**src/rtl/lc3_rf_pkg.sv**
```systemverilog
// Shared constants and condition-code helper for the LC-3 register file and branch unit.
package lc3_rf_pkg;

   localparam logic [2:0] CC_N     = 3'b100;
   localparam logic [2:0] CC_Z     = 3'b010;
   localparam logic [2:0] CC_P     = 3'b001;
   localparam logic [2:0] CC_RESET = CC_Z;

   // Width-independent core of the NZP rule; callers supply the sign bit and a zero flag.
   function automatic logic [2:0] nzp_of(input logic sign, input logic zero);
      if (zero)      return CC_Z;
      else if (sign) return CC_N;
      else           return CC_P;
   endfunction

endpackage

```
**src/rtl/lc3_regfile_sb_if.sv**
```systemverilog
// Bus between decode/writeback (master) and the scoreboarded register file (slave).
interface lc3_regfile_sb_if #(
   parameter int DATA_W   = 16,
   parameter int NUM_REGS = 8,
   parameter int NUM_RD   = 3
);
   localparam int AW = $clog2(NUM_REGS);

   logic [NUM_RD*AW-1:0]     rd_addr;
   logic [NUM_RD*DATA_W-1:0] rd_data;
   logic [NUM_RD-1:0]        rd_busy;
   logic                     wr_en;
   logic [AW-1:0]            wr_addr;
   logic [DATA_W-1:0]        wr_data;
   logic                     wr_ld_cc;
   logic                     rsv_en;
   logic [AW-1:0]            rsv_addr;
   logic                     rsv_ack;
   logic [NUM_REGS-1:0]      busy_vec;
   logic [2:0]               cc_nzp;

   modport master (
      output rd_addr, wr_en, wr_addr, wr_data, wr_ld_cc, rsv_en, rsv_addr,
      input  rd_data, rd_busy, rsv_ack, busy_vec, cc_nzp
   );

   modport slave (
      input  rd_addr, wr_en, wr_addr, wr_data, wr_ld_cc, rsv_en, rsv_addr,
      output rd_data, rd_busy, rsv_ack, busy_vec, cc_nzp
   );

endinterface

```
**src/rtl/lc3_regfile_sb_cc_gen.sv**
```systemverilog
// Combinational NZP generator; also instantiated by the branch unit.
module lc3_cc_gen
   import lc3_rf_pkg::*;
#(
   parameter int DATA_W = 16
) (
   input  logic [DATA_W-1:0] data,
   output logic [2:0]        nzp
);

   assign nzp = nzp_of(data[DATA_W-1], data == '0);

endmodule

```
**src/rtl/lc3_regfile_sb.sv**
```systemverilog
// Scoreboarded LC-3 register file: NUM_RD combinational read ports, one write port, NZP register.
// Define REGFILE_BYPASS_EN to forward the writeback value and released busy bit to same-cycle reads.
module lc3_regfile_sb
   import lc3_rf_pkg::*;
#(
   parameter int DATA_W   = 16,
   parameter int NUM_REGS = 8,
   parameter int NUM_RD   = 3
) (
   input logic              Clk,
   input logic              reset,
   lc3_regfile_sb_if.slave  bus
);

   localparam int AW = $clog2(NUM_REGS);

   logic [DATA_W-1:0]   r_regs [NUM_REGS];
   logic [NUM_REGS-1:0] r_busy;
   logic [2:0]          r_cc;
   logic [2:0]          w_wr_nzp;
   logic                w_rsv_ack;

   // A release by writeback in the same cycle frees the slot for an immediate re-reserve.
   assign w_rsv_ack = bus.rsv_en &&
                      (!r_busy[bus.rsv_addr] || (bus.wr_en && (bus.wr_addr == bus.rsv_addr)));

   assign bus.rsv_ack  = w_rsv_ack;
   assign bus.busy_vec = r_busy;
   assign bus.cc_nzp   = r_cc;

   lc3_cc_gen #(.DATA_W(DATA_W)) u_cc_gen (
      .data (bus.wr_data),
      .nzp  (w_wr_nzp)
   );

   always_ff @(posedge Clk) begin
      if (reset) begin
         // NOTE: the array is flops, not RAM, so it can and must be cleared by reset.
         r_regs <= '{default: '0};
         r_busy <= '0;
         r_cc   <= CC_RESET;
      end else begin
         if (bus.wr_en) begin
            r_regs[bus.wr_addr] <= bus.wr_data;
            r_busy[bus.wr_addr] <= 1'b0;
            if (bus.wr_ld_cc) r_cc <= w_wr_nzp;
         end
         // NOTE: with non-blocking assignments the last one wins, so reserve overrides release.
         if (w_rsv_ack) r_busy[bus.rsv_addr] <= 1'b1;
      end
   end

   for (genvar k = 0; k < NUM_RD; k++) begin : g_rd
      logic [AW-1:0] w_addr;
      assign w_addr = bus.rd_addr[k*AW +: AW];
`ifdef REGFILE_BYPASS_EN
      logic w_fwd;
      assign w_fwd = bus.wr_en && (w_addr == bus.wr_addr);
      assign bus.rd_data[k*DATA_W +: DATA_W] = w_fwd ? bus.wr_data : r_regs[w_addr];
      assign bus.rd_busy[k]                  = w_fwd ? 1'b0 : r_busy[w_addr];
`else
      assign bus.rd_data[k*DATA_W +: DATA_W] = r_regs[w_addr];
      assign bus.rd_busy[k]                  = r_busy[w_addr];
`endif
   end

endmodule

```
**src/flat_wrapper.sv**
```systemverilog
// flat-port wrapper written by rule: the top's interface ports become plain ports
module lc3_regfile_sb_flat import lc3_rf_pkg::*;
#(
   parameter int DATA_W   = 16,
   parameter int NUM_REGS = 8,
   parameter int NUM_RD   = 3
)
  (Clk, reset, bus_rd_addr, bus_wr_en, bus_wr_addr, bus_wr_data, bus_wr_ld_cc, bus_rsv_en, bus_rsv_addr, bus_rd_data, bus_rd_busy, bus_rsv_ack, bus_busy_vec, bus_cc_nzp);
  lc3_regfile_sb_if #(.DATA_W(DATA_W), .NUM_REGS(NUM_REGS), .NUM_RD(NUM_RD)) bus_i ();
  input logic Clk;
  input logic reset;
  input wire logic [$bits(bus_i.rd_addr)-1:0] bus_rd_addr;
  input wire logic [$bits(bus_i.wr_en)-1:0] bus_wr_en;
  input wire logic [$bits(bus_i.wr_addr)-1:0] bus_wr_addr;
  input wire logic [$bits(bus_i.wr_data)-1:0] bus_wr_data;
  input wire logic [$bits(bus_i.wr_ld_cc)-1:0] bus_wr_ld_cc;
  input wire logic [$bits(bus_i.rsv_en)-1:0] bus_rsv_en;
  input wire logic [$bits(bus_i.rsv_addr)-1:0] bus_rsv_addr;
  output wire logic [$bits(bus_i.rd_data)-1:0] bus_rd_data;
  output wire logic [$bits(bus_i.rd_busy)-1:0] bus_rd_busy;
  output wire logic [$bits(bus_i.rsv_ack)-1:0] bus_rsv_ack;
  output wire logic [$bits(bus_i.busy_vec)-1:0] bus_busy_vec;
  output wire logic [$bits(bus_i.cc_nzp)-1:0] bus_cc_nzp;
  assign bus_i.rd_addr = bus_rd_addr;
  assign bus_i.wr_en = bus_wr_en;
  assign bus_i.wr_addr = bus_wr_addr;
  assign bus_i.wr_data = bus_wr_data;
  assign bus_i.wr_ld_cc = bus_wr_ld_cc;
  assign bus_i.rsv_en = bus_rsv_en;
  assign bus_i.rsv_addr = bus_rsv_addr;
  assign bus_rd_data = bus_i.rd_data;
  assign bus_rd_busy = bus_i.rd_busy;
  assign bus_rsv_ack = bus_i.rsv_ack;
  assign bus_busy_vec = bus_i.busy_vec;
  assign bus_cc_nzp = bus_i.cc_nzp;
  lc3_regfile_sb #(.DATA_W(DATA_W), .NUM_REGS(NUM_REGS), .NUM_RD(NUM_RD)) u_core (.Clk(Clk), .reset(reset), .bus(bus_i));
endmodule
```
**config.mk**
```make
export PLATFORM = asap7
export DESIGN_NAME = lc3_regfile_sb_flat
export DESIGN_NICKNAME = d
export VERILOG_FILES = /design/src/rtl/lc3_rf_pkg.sv /design/src/rtl/lc3_regfile_sb_if.sv /design/src/rtl/lc3_regfile_sb_cc_gen.sv /design/src/rtl/lc3_regfile_sb.sv /design/src/flat_wrapper.sv
export SDC_FILE = /design/constraint.sdc
export NUM_CORES = 1
export LEC_CHECK = 0
export BUFFER_PORTS_ARGS = -buffer_cell BUFx2_ASAP7_75t_R
export CORE_MARGIN = 1.2
export CORE_UTILIZATION = 30
export CORNER = TC
export CTS_BUF_LIST = BUFx2_ASAP7_75t_R
export CTS_CLUSTER_DIAMETER = 40
export DETAILED_ROUTE_END_ITERATION = 8
export GPL_TIMING_DRIVEN = 0
export PLACE_DENSITY = 0.6
export REMOVE_ABC_BUFFERS = 1
export SETUP_SLACK_MARGIN = 50.0
export SLEW_MARGIN = 5
export SYNTH_ARGS = -nofsm -noshare
export SYNTH_HDL_FRONTEND = slang
export SYNTH_SLANG_ARGS = --single-unit
```
**constraint.sdc**
```tcl
# times in ps, capacitances in fF
create_clock -name Clk -period 200 [get_ports Clk]
set_input_delay 10 -clock Clk [delete_from_list [all_inputs] [get_ports Clk]]
set_output_delay 10 -clock Clk [all_outputs]
set_load 3 [all_outputs]
```
Word-level counts from Yosys, hierarchy flattened:

Index checks and enable logic that the tools add are counted.

* input bits: 36
* logic and storage cells: 68
* output and inout bits: 63
* flip-flop bits (word level): 139

* eq/ne operators: 1
* bitwise operators: 7
* muxes and demuxes: 29
* magnitude comparators: 12
* reductions and logical operators: 9

Operators with widths (count)
* $bmux 16 s3: 3
* $bwmux 128: 1
* $mux 16: 7
* $demux 16 s3: 1
* $mux 8: 3
* $lt 3x4->1 const B: 5
* $ge 4x4->1 const B: 4
* $logic_not 16->1: 1
* $not 3->4: 4
* $bmux 1 s3: 4
* $and 8x8->8: 1
* $not 8->8: 1
* $or 8x8->8: 1
* $demux 1 s3: 2
* $ge 3x1->1 const B: 2
* $mux 1: 6
* $mux 3: 2
* $logic_and 1x1->1: 5
* $lt 4x1->1 const B: 1
* $eq 3x3->1: 1
* $reduce_and 2->1: 1
* $logic_not 1->1: 1
* $logic_or 1x1->1: 1

Longest topological paths before layout:

Gate-level depths: netlist of the first run.

* word-level depth: 10
* depth in mapped cells: 7
* depth with buffers taken out: 5

By module:

A second synthesis of the first run with hierarchy kept.

* cell total of the unflattened synthesis: 1235
* area total of the unflattened synthesis: 141.149 µm²

By module, submodules not included
* lc3_regfile_sb: instances 1, sequential area each 40.532 µm², area an instance 140.405 µm², cells an instance 1227
* lc3_cc_gen: instances 1, sequential area each 0.000 µm², area an instance 0.744 µm², cells an instance 8

Least setup slack after synthesis of the first run:

No wires, ideal clock.

* path kind: register to register
* start: reg u_core.r_busy[2] (netlist: u_core.bus.busy_vec[2])
* end: reg u_core.r_busy[0] (netlist: u_core.bus.busy_vec[0])
* path buffers: 0
* clock period less this slack: 221.1 ps
* arrival time: 200.7 ps
* setup slack: -21.1 ps
* cell stages (with the launch flop): 6
* required time: 179.6 ps
* cells stage by stage: DFFHQNx1 -> INVx2 -> AO21x1 -> AO32x1 -> OAI21x1 -> AO32x2

* cells in the longest elaborated chain, start to end: 6

Ends and longest elaborated chain
* start: declaration: line lc3_regfile_sb.sv:18 `logic [NUM_REGS-1:0] r_busy;`
* start signal: assignment: line lc3_regfile_sb.sv:40 `r_busy <= '0;`
* start signal: indexed assignment: line lc3_regfile_sb.sv:45 `r_busy[bus.wr_addr] <= 1'b0;`
* start signal: indexed assignment: line lc3_regfile_sb.sv:49 `if (w_rsv_ack) r_busy[bus.rsv_addr] <= 1'b1;`
* $bmux 1 s3: line lc3_regfile_sb.sv:25 `(!r_busy[bus.rsv_addr] || (bus.wr_en && (bus.wr_addr == bus.rsv_addr)));`
* $mux 1 (implied by the code): line lc3_regfile_sb.sv:25
* $logic_not 1->1: line lc3_regfile_sb.sv:25
* $logic_or 1x1->1: line lc3_regfile_sb.sv:25
* $logic_and 1x1->1: line lc3_regfile_sb.sv:24 `assign w_rsv_ack = bus.rsv_en &&`
* $mux 8: line lc3_regfile_sb.sv:49

No other way between the ends. The select of a mux whose other input is x is not followed.
A chain may end at the register's enable or synchronous reset.

Final worst setup path of the first run:

* start: reg u_core.r_busy[5] (netlist: u_core.bus.busy_vec[5])
* end: out bus_rd_busy[1]

* cells in the longest elaborated chain, start to end: 2

Ends and longest elaborated chain
* $bmux 1 s3: line lc3_regfile_sb.sv:63 `assign bus.rd_busy[k] = r_busy[w_addr];`
* $mux 1 (implied by the code): line lc3_regfile_sb.sv:63
* end: declaration: line flat_wrapper.sv:20 `output wire logic [$bits(bus_i.rd_busy)-1:0] bus_rd_busy;`

No other way between the ends. The select of a mux whose other input is x is not followed.

==> results of run 1 <==
stage by stage:
stage	hold WS, ps	cell area (um^2)	power (uW)	instances
final	8.53	169	1980	1557
after global routing	1.88	169	2040	1557
after CTS	0.0312	167	1980	1541
after detailed placement	33.5	151	1460	1395
after global placement	29.6	143	1430	1367
after floorplan	4.71	131	1240	1109
worst paths after layout:
check | startpoint | end | slack [ps] | depth (start not counted)
setup / recovery | u_core.bus.busy_vec[5]$_SDFF_PP0_ | bus_rd_busy[1] | -105 | 6
hold / removal | bus_rsv_addr[0] | u_core.bus.busy_vec[5]$_SDFF_PP0_ | 9 | 5
setup reg to reg | u_core.bus.busy_vec[7]$_SDFF_PP0_ | u_core.bus.busy_vec[5]$_SDFF_PP0_ | -24 | 7
hold reg to reg | u_core.bus.busy_vec[2]$_SDFF_PP0_ | u_core.bus.busy_vec[2]$_SDFF_PP0_ | 81 | 2
logic make-up after synthesis:
logic type                synth area share, %
and+or+nand+nor                          25.9
xor gates and xnor gates                0.338
DFF                                      28.4
AOI/OAI and AO/OA                        34.4
buffers and inverters                    10.9
power groups by stage:
| stage | registers [uW] | logic, uW | clock network (uW) |
|---|---|---|---|
| 2_1_floorplan | 926 | 316 | 0 |
| 3_3_place_gp | 928 | 504 | 0 |
| 3_5_place_dp | 928 | 527 | 0 |
| 4_1_cts | 889 | 623 | 468 |
| 5_1_grt | 891 | 654 | 495 |
| 6_report | 889 | 630 | 465 |
cell usage in the layout, fill, tap and decap left out, types with 55 or more instances in the layout:
cell,count
DFFHQNx1,139
OA211x2,282
OR3x1,58
NOR2x1,55
BUFx3,56
BUFx2,127
AO21x1,106
INVx1,78
NAND2x1,287
BUFx6f,69
routing by layer:
| layer | up-vias | track usage [%] |
|---|---|---|
| M5 | 0 | 1.79 |
| M6 | 0 | 0 |
| M7 | - | 0 |
| M3 | 780 | 16.4 |
| M1 | 4634 | - |
| M2 | 6818 | 19.1 |
| M4 | 115 | 1.74 |
flip-flops by register name (all words and copies together) (netlist names):
name	cells
u_core.bus.busy_vec	8
u_core.bus.cc_nzp	3
u_core.r_regs	128
tightest hold or removal path: cells and delay by family:
kind                   cells  cell delay [ps]
AOI/OAI and AO/OA          1               21
and+or+nand+nor            1               16
buffers and inverters      3               69
layout make-up:
class	instances	area, um^2
clock buffers	18	1.31
clock inverters	14	1.39
fillers	2275	300
inverters	94	4.39
multi-input cells	876	86.5
flip-flops and latches	139	40.5
well taps	160	4.67
repair buffers	256	30.1
timing repair:
action	CTS	global route
setup buffers	41	9
resized for setup	134	4
gates cloned	0	0
hold endpoints to repair	139	15
setup endpoints to repair	94	96
pin swaps	157	123
hold buffers	73	7
==> flow_summary_export.csv, run 1 <==
group,metric,value,unit
synth,ys_warn_count,1,
timing,fin_tns_setup,-5200,ps
floorplanning,die_y,24.2,um
synth,syn-cell-area,143,um^2
synth,yosys_most_used_dff,"DFFHQNx1",
place,globalplace.congestion,0.531,
clocking,clockRootBuffer,"BUFx2",
power,pwr-share-seq,44.8,%
clocking,cts.sinks,139,
power,cellLeakagePower,0.169,uW
power,clock_power_share,23.5,%
synth,ys_ff_latch,139,
critical_path,worstPathRequired,190,ps
timing,tightest_slew,187,ps
synth,async_flop_share,0,%
place,dp_hpwl,2590,um
job,maxCapViolCount,0,
clocking,clock_latency,88,ps
detailed_routing,dr_wl_m3,2000,um
synth,synth_top_cell_area_share,28.4,%
timing,max_slew_margin,41.4,%
power,power_density,11700,nW/um^2
detailed_routing,first_pass_iters,4,
synth,ys_seq_area_share,28.4,%
global_routing,grt_pass1_wl,5920,um
timing,finalHoldViolCount,0,
power,switching_share,33.7,%
global_routing,grt.overflow.total,0,
synth,synth.top_cells.by_area,"DFFHQNx1 (28%), OA211x2 (23%), NAND2x1 (18%)",
floorplanning,dieArea,586,um^2
detailed_routing,routedLengthm2,1610,um
clocking,clock_path_buffers,2,
critical_path,end_kind,"output port",
detailed_routing,vias,12347,
detailed_routing,drc,0,
floorplanning,ios,99,
clocking,cts_tree,"built",
timing,finClkSkew,1.06,ps
timing,drv_slew,0,
power,p_int,1310,uW
critical_path,path_buf_inv,2,
detailed_routing,wl_m4,363,um
clocking,clk_pin_slew_worst_paths,43,ps
critical_path,slowest_stage,"DFFHQNx1",
cells_and_area,post-route-util,36.0,%
timing,fmax,3.28,GHz
synth,synth_most_common_cell,"NAND2x1",
floorplanning,start_util,30.4,%
timing,finalWorstSetupSlack,-105,ps
place,port_buffers,98,
cells_and_area,n_antenna_cell,0,
synth,synth_cell_types,25,
synth,syn_inst,1231,
synth,synth_top_area_cell,"DFFHQNx1",
timing,final-setup-viol-count,68,
outcome,outcome,"complete, but fails checks",
timing,min_period_over_period,153,%
detailed_routing,ant_nets,0,
critical_path,worst_setup_path_start_kind,"register",
worst_hold_path,hold_path.class,"input port to register",
power,comb_power_share,31.7,%
detailed_routing,wl_per_cell,2.62,um
critical_path,cp_top_family,"flip-flops",
cells_and_area,drive_gt1_share,47.0,%
clocking,cts_buffers,17,
critical_path,crit_type,"register to output port",
detailed_routing,first_iter_violations,402,
critical_path,worstPathMaxFanout,3,
outcome,violations,"negative setup slack",
synth,avgSynthCellArea,0.116,um^2
cells_and_area,syn2layout_area_growth,18.5,%
timing,period_needed,305,ps
synth,ys_top_cells_by_count,"NAND2x1 (287), OA211x2 (282), DFFHQNx1 (139), AO21x1 (106), INVx1 (86)",
clocking,htreeDepth,4,
floorplanning,core_area,469,um^2
place,preCtsSetupSlack,-105,ps
power,power_switching,669,uW
floorplanning,die_x,24.2,um
critical_path,slowest_delay,62,ps
detailed_routing,vias_per_cell,7.93,
detailed_routing,top_layer,"M5",
critical_path,worstPathCellList,"BUFx3, NAND2x1, OA211x2, OR3x1, OA21x2, BUFx6f",
cells_and_area,finalNetCount,1420,
floorplanning,rows,80,
critical_path,cp.arrival,295,ps
global_routing,grt_usage,8.06,%
global_routing,grt_pass1_vias,10477,
timing,rsz0062_at_grt,"true",
power,ir_drop,3680,uV
global_routing,grt_max_degree,62,
detailed_routing,wl,4090,um
Note: power is estimated with default switching activity, not from simulation.
==> run 2, diff against run 1 <==
Settings changed: ABC_AREA set to 0, PLACE_DENSITY 0.6 to 0.58.
Clock period 200 ps to 310 ps, I/O delays scaled along.
==> flow_summary_export.csv, run 2 (synthesis results as in run 1) <==
group,metric,value,unit
outcome,outcome,"complete, but fails checks",
outcome,violations,"negative setup slack",
detailed_routing,ant_nets,0,
clocking,clock_latency,88,ps
timing,finClkSkew,0.987,ps
detailed_routing,vias,12375,
detailed_routing,routedLengthm2,1630,um
global_routing,grt_usage,8.08,%
floorplanning,dieArea,586,um^2
critical_path,worst_setup_path_start_kind,"input port",
global_routing,grt_pass1_wl,5950,um
critical_path,end_kind,"output port",
place,port_buffers,98,
timing,finalHoldViolCount,0,
global_routing,grt_pass1_vias,10671,
cells_and_area,multiInputGateArea,86.5,um^2
detailed_routing,wl_per_cell,2.61,um
critical_path,worstPathRequired,295,ps
clocking,clk_pin_slew_worst_paths,43,ps
floorplanning,ios,99,
detailed_routing,dr_wl_m3,1940,um
timing,rsz0062_at_grt,"true",
floorplanning,rows,80,
timing,finalHoldWorstSlack,4.91,ps
cells_and_area,fill_cells,2242,
detailed_routing,vias_per_cell,7.97,
cells_and_area,final_area,167,um^2
place,dp_hpwl,2580,um
power,ir_drop,3230,uV
timing,max_slew_margin,41.3,%
worst_hold_path,hold_depth,6,
detailed_routing,first_pass_iters,4,
clocking,htreeDepth,4,
cells_and_area,seq_area,40.5,um^2
floorplanning,core_area,469,um^2
place,placed_cell_area,151,um^2
clocking,clockRootBuffer,"BUFx2",
timing,finalWorstSetupSlack,-0.118,ps
detailed_routing,first_iter_violations,338,
critical_path,reg2reg_to,"u_core.bus.busy_vec[3]$_SDFF_PP0_",
global_routing,grt_max_degree,69,
timing,period_needed,310,ps
floorplanning,die_x,24.2,um
clocking,cts_tree,"built",
place,preCtsSetupSlack,-30.9,ps
timing,final-setup-viol-count,1,
power,cellLeakagePower,0.166,uW
critical_path,r2r-start,"u_core.bus.busy_vec[7]$_SDFF_PP0_",
timing,drv_slew,0,
cells_and_area,syn2layout_area_growth,17.5,%
worst_hold_path,min_to,"u_core.bus.cc_nzp[0]$_SDFFE_PP0P_",
critical_path,rr_worst_depth,8,
cells_and_area,final_common_cell,"NAND2x1",
critical_path,crit_type,"input port to output port",
clocking,cts_buffers,17,
detailed_routing,wl_m4,433,um
detailed_routing,wl,4060,um
clocking,clock_path_buffers,2,
cells_and_area,top_register,"u_core.r_regs",
critical_path,cp.arrival,295,ps
power,power_density,7580,nW/um^2
cells_and_area,drive_gt1_share,46.4,%
timing,tightest_slew,188,ps
floorplanning,die_y,24.2,um
clocking,cts.sinks,139,
cells_and_area,finalNetCount,1415,
cells_and_area,n_antenna_cell,0,
detailed_routing,drc,0,
timing,fmax,3.22,GHz
cells_and_area,final_cell_mix,"NAND2x1 (287), OA211x2 (282), DFFHQNx1 (139)",
cells_and_area,largest_reg_flops,128,
critical_path,r2r_slack,74,ps
worst_hold_path,hp-start,"bus_wr_en",
global_routing,grt.overflow.total,0,
timing,min_period_over_period,100,%
worst_hold_path,hold_path.class,"input port to register",
timing,fin_tns_setup,-0.118,ps
critical_path,worstPathMaxFanout,30,
place,globalplace.congestion,0.528,
job,maxCapViolCount,0,
floorplanning,start_util,30.4,%
[run 2: cell types whose count changed in the layout (fill, tap and decap cells not counted), moves of 2 or more]
cell / delta
BUFx10: +2
BUFx4: +2
BUFx2: +6
BUFx6f: -11
OR3x1: +2
OR3x2: -2
BUFx3: -6
BUFx24: -4
BUFx16f: +4
INVx5: +2
INVx1: +4
INVx2: -5
[run 2: worst max-delay path by stage]
| stage | start | endpoint | slack [ps] | depth (start not counted) |
|---|---|---|---|---|
| 3_5_place_dp | bus_rd_addr[3] | bus_rd_data[30] | -31 | 8 |
| 4_1_cts | u_core.bus.busy_vec[2]$_SDFF_PP0_ | bus_rd_busy[2] | -2 | 6 |
| 5_1_grt | u_core.bus.busy_vec[2]$_SDFF_PP0_ | bus_rd_busy[2] | -16 | 6 |
| 3_3_place_gp | bus_rd_addr[1] | bus_rd_data[15] | -225 | 6 |
| 6_report | bus_rd_addr[0] | bus_rd_data[15] | -0.1 | 7 |
| 2_1_floorplan | reset | u_core.bus.busy_vec[1]$_SDFF_PP0_ | -84 | 4 |
[run 2: layout make-up]
class / instances / share of cell area, %
repair buffers: 251 / 17.2
well taps: 160 / 2.79
clock buffers: 17 / 0.740
clock inverters: 15 / 0.731
inverters: 94 / 2.74
flip-flops and latches: 139 / 24.2
multi-input cells: 876 / 51.6
[run 2: report_power, final]
part | internal, uW | switching (uW) | leakage, uW
combinational | 211 | 189 | 0.133
sequential | 552 | 21.0 | 0.0308
clock | 77.3 | 220 | 0.00254
[run 2: routing by layer]
layer / up-vias / track usage, % / share of wire [%]
M3: 836 / 16.1 / 48
M2: 6857 / 19.7 / 40
M7: - / 0 / 0
M5: 0 / 1.20 / 1.3
M4: 58 / 2.20 / 11
M1: 4624 / - / -
M6: 0 / 0 / 0
[run 2: critical path: stages]
cell     delay, ps
BUFx4           44
BUFx16f         41
INVx2           41
OA211x2         59
AO21x1          23
OA21x2          27
BUFx6f          20
[run 2: metrics by stage]
step | instances | total power (uW) | utilization [%]
global placement | 1367 | 925 | 30.5
floorplan | 1109 | 801 | -
finish | 1552 | 1270 | 35.7
CTS | 1534 | 1270 | 35.3
detailed placement | 1395 | 937 | 32.2
global route | 1552 | 1310 | 35.7
[run 2: repair_timing]
item | 4_1_cts | 5_1_grt
hold buffers | 67 | 9
resized for setup | 115 | 4
hold endpoints to repair | 139 | 67
setup endpoints to repair | 52 | 52
pin swaps | 207 | 66
setup buffers | 40 | 7
==> run 3, diff against run 2 <==
Settings changed: CORE_ASPECT_RATIO set to 1.75, CORE_MARGIN 1.2 to unset.
==> flow_summary_export.csv, run 3 (synthesis results as in run 1) <==
group,metric,value,unit
critical_path,worstPathCellList,"BUFx3, NAND2x1, OA211x2, OR3x1, OA21x2, BUFx6f",
critical_path,crit_type,"register to output port",
critical_path,cp.arrival,298,ps
power,cellLeakagePower,0.168,uW
critical_path,worst_setup_path_start_kind,"register",
clocking,cts_tree,"built",
cells_and_area,final_common_cell,"NAND2x1",
detailed_routing,vias,12285,
clocking,cts.sinks,139,
floorplanning,rows,106,
timing,drv_slew,0,
cells_and_area,n_antenna_cell,0,
critical_path,slowest_stage,"DFFHQNx1",
floorplanning,dieArea,570,um^2
clocking,clockRootBuffer,"BUFx2",
critical_path,worstPathMaxFanout,3,
power,p_int,842,uW
power,power_density,7420,nW/um^2
floorplanning,start_util,30.3,%
detailed_routing,first_pass_iters,6,
worst_hold_path,hp-start,"bus_rsv_addr[1]",
place,globalplace.congestion,0.544,
power,clock_power_share,22.7,%
worst_hold_path,hold_depth,5,
cells_and_area,largest_reg_flops,128,
cells_and_area,fill_cells,2309,
detailed_routing,ant_nets,0,
cells_and_area,syn2layout_area_growth,19.4,%
clocking,htreeDepth,4,
cells_and_area,finalNetCount,1442,
global_routing,grt_pass1_vias,11137,
power,comb_power_share,32.0,%
floorplanning,die_x,18.5,um
critical_path,r2r_slack,55,ps
place,dpl.cell_count,1453,
timing,period_needed,314,ps
detailed_routing,vias_per_cell,7.53,
worst_hold_path,hold_path.class,"input port to register",
outcome,outcome,"complete, but fails checks",
power,power_switching,421,uW
power,pwr-share-seq,45.4,%
detailed_routing,drc,0,
global_routing,grt.overflow.total,0,
power,ir_drop,2220,uV
cells_and_area,drive_gt1_share,47.4,%
timing,finalHoldViolCount,0,
floorplanning,ios,99,
timing,finalWorstSetupSlack,-3.54,ps
global_routing,grt_usage,8.66,%
timing,fmax,3.19,GHz
place,dp_hpwl,2770,um
critical_path,rr_worst_depth,9,
critical_path,r2r-start,"u_core.bus.busy_vec[2]$_SDFF_PP0_",
job,maxCapViolCount,0,
outcome,violations,"negative setup slack",
global_routing,grt_max_degree,65,
timing,min_period_over_period,101,%
clocking,clk_pin_slew_worst_paths,39,ps
worst_hold_path,min_to,"u_core.bus.busy_vec[7]$_SDFF_PP0_",
detailed_routing,first_iter_violations,274,
clocking,clock_latency,92,ps
critical_path,reg2reg_to,"u_core.bus.busy_vec[0]$_SDFF_PP0_",
critical_path,worstPathRequired,295,ps
timing,tightest_slew,187,ps
cells_and_area,fin_cells,1631,
global_routing,grt_pass1_wl,6130,um
cells_and_area,final_area,170,um^2
detailed_routing,wl_per_cell,2.56,um
critical_path,end_kind,"output port",
floorplanning,core_area,470,um^2
clocking,clock_path_buffers,2,
critical_path,slowest_delay,62,ps
timing,final-setup-viol-count,4,
cells_and_area,top_register,"u_core.r_regs",
power,switching_share,33.3,%
detailed_routing,wl,4180,um
clocking,cts_buffers,17,
power,totalPowerFinal,1260,uW
cells_and_area,final_cell_mix,"NAND2x1 (287), OA211x2 (282), BUFx2 (154)",
timing,rsz0062_at_grt,"true",
place,placed_cell_area,153,um^2
timing,finClkSkew,7.53,ps
place,port_buffers,98,
floorplanning,die_y,30.8,um
timing,max_slew_margin,41.7,%
==> run 3: cell types whose count changed in the layout (fill, tap and decap cells not counted), moves of 2 or more <==
cell    before  now
BUFx10      10    3
BUFx2      133  154
BUFx24       5    3
BUFx3       50   56
BUFx4        2    0
BUFx6f      58   70
INVx2       12   16
INVx3        6    4
INVx5        5    2
==> run 3: area by class of cell <==
class / instances / area [um^2] / share of cell area, %
flip-flops and latches: 139 / 40.5 / 23.8
repair buffers: 278 / 30.3 / 17.8
well taps: 212 / 6.18 / 3.63
multi-input cells: 876 / 86.5 / 50.8
inverters: 94 / 4.32 / 2.54
clock inverters: 13 / 0.962 / 0.565
clock buffers: 19 / 1.39 / 0.814
==> run 3: how the worst max path moves through the flow <==
stage | start | slack, ps | to | cells after the start
2_1_floorplan | reset | -84 | u_core.bus.busy_vec[1]$_SDFF_PP0_ | 4
3_3_place_gp | reset | -232 | u_core.bus.busy_vec[2]$_SDFF_PP0_ | 5
3_5_place_dp | bus_rd_addr[1] | -40 | bus_rd_data[11] | 7
4_1_cts | u_core.bus.busy_vec[5]$_SDFF_PP0_ | -5 | bus_rd_busy[1] | 6
5_1_grt | u_core.bus.busy_vec[5]$_SDFF_PP0_ | -19 | bus_rd_busy[1] | 6
6_report | u_core.bus.busy_vec[5]$_SDFF_PP0_ | -4 | bus_rd_busy[1] | 6
==> run 3: power groups by stage <==
stage | registers (uW) | logic [uW] | clock network, uW
3_5_place_dp | 599 | 339 | 0
6_report | 574 | 404 | 286
5_1_grt | 575 | 419 | 304
2_1_floorplan | 597 | 204 | 0
3_3_place_gp | 599 | 327 | 0
4_1_cts | 574 | 401 | 289
==> run 3: metrics by stage <==
step           setup TNS [ps]  worst slack [ps]  hold slack [ps]  utilization, %
3_3_place_gp           -35805              -232             34.8            30.8
3_5_place_dp            -1455             -40.2             38.5            32.5
2_1_floorplan           -2948             -84.4             10.2               -
4_1_cts                 -27.1             -5.05            0.261            36.0
5_1_grt                  -433             -19.5            0.714            36.2
6_report                -8.04             -3.54             8.70            36.2
==> run 3: routing by layer <==
| layer | vias up | global-route usage [%] | wire (um) |
|---|---|---|---|
| M1 | 4678 | - | - |
| M5 | 0 | 2.11 | 102 |
| M7 | - | 0 | 0 |
| M4 | 76 | 1.78 | 345 |
| M3 | 738 | 19.4 | 2250 |
| M2 | 6793 | 18.3 | 1480 |
| M6 | 0 | 0 | 0 |
==> run 3: what timing repair did <==
action	4_1_cts	5_1_grt
resized for setup	107	4
setup buffers	45	5
pin swaps	181	37
hold buffers	90	6
endpoints found under the setup margin	52	52
endpoints found under the hold margin	139	27
==> run 3: critical path, delay by kind of cell (launching register included) <==
kind,cells,cell delay (ps)
DFF,1,62
AOI/OAI and AO/OA,2,60
buffers and inverters,2,46
and+or+nand+nor,2,39
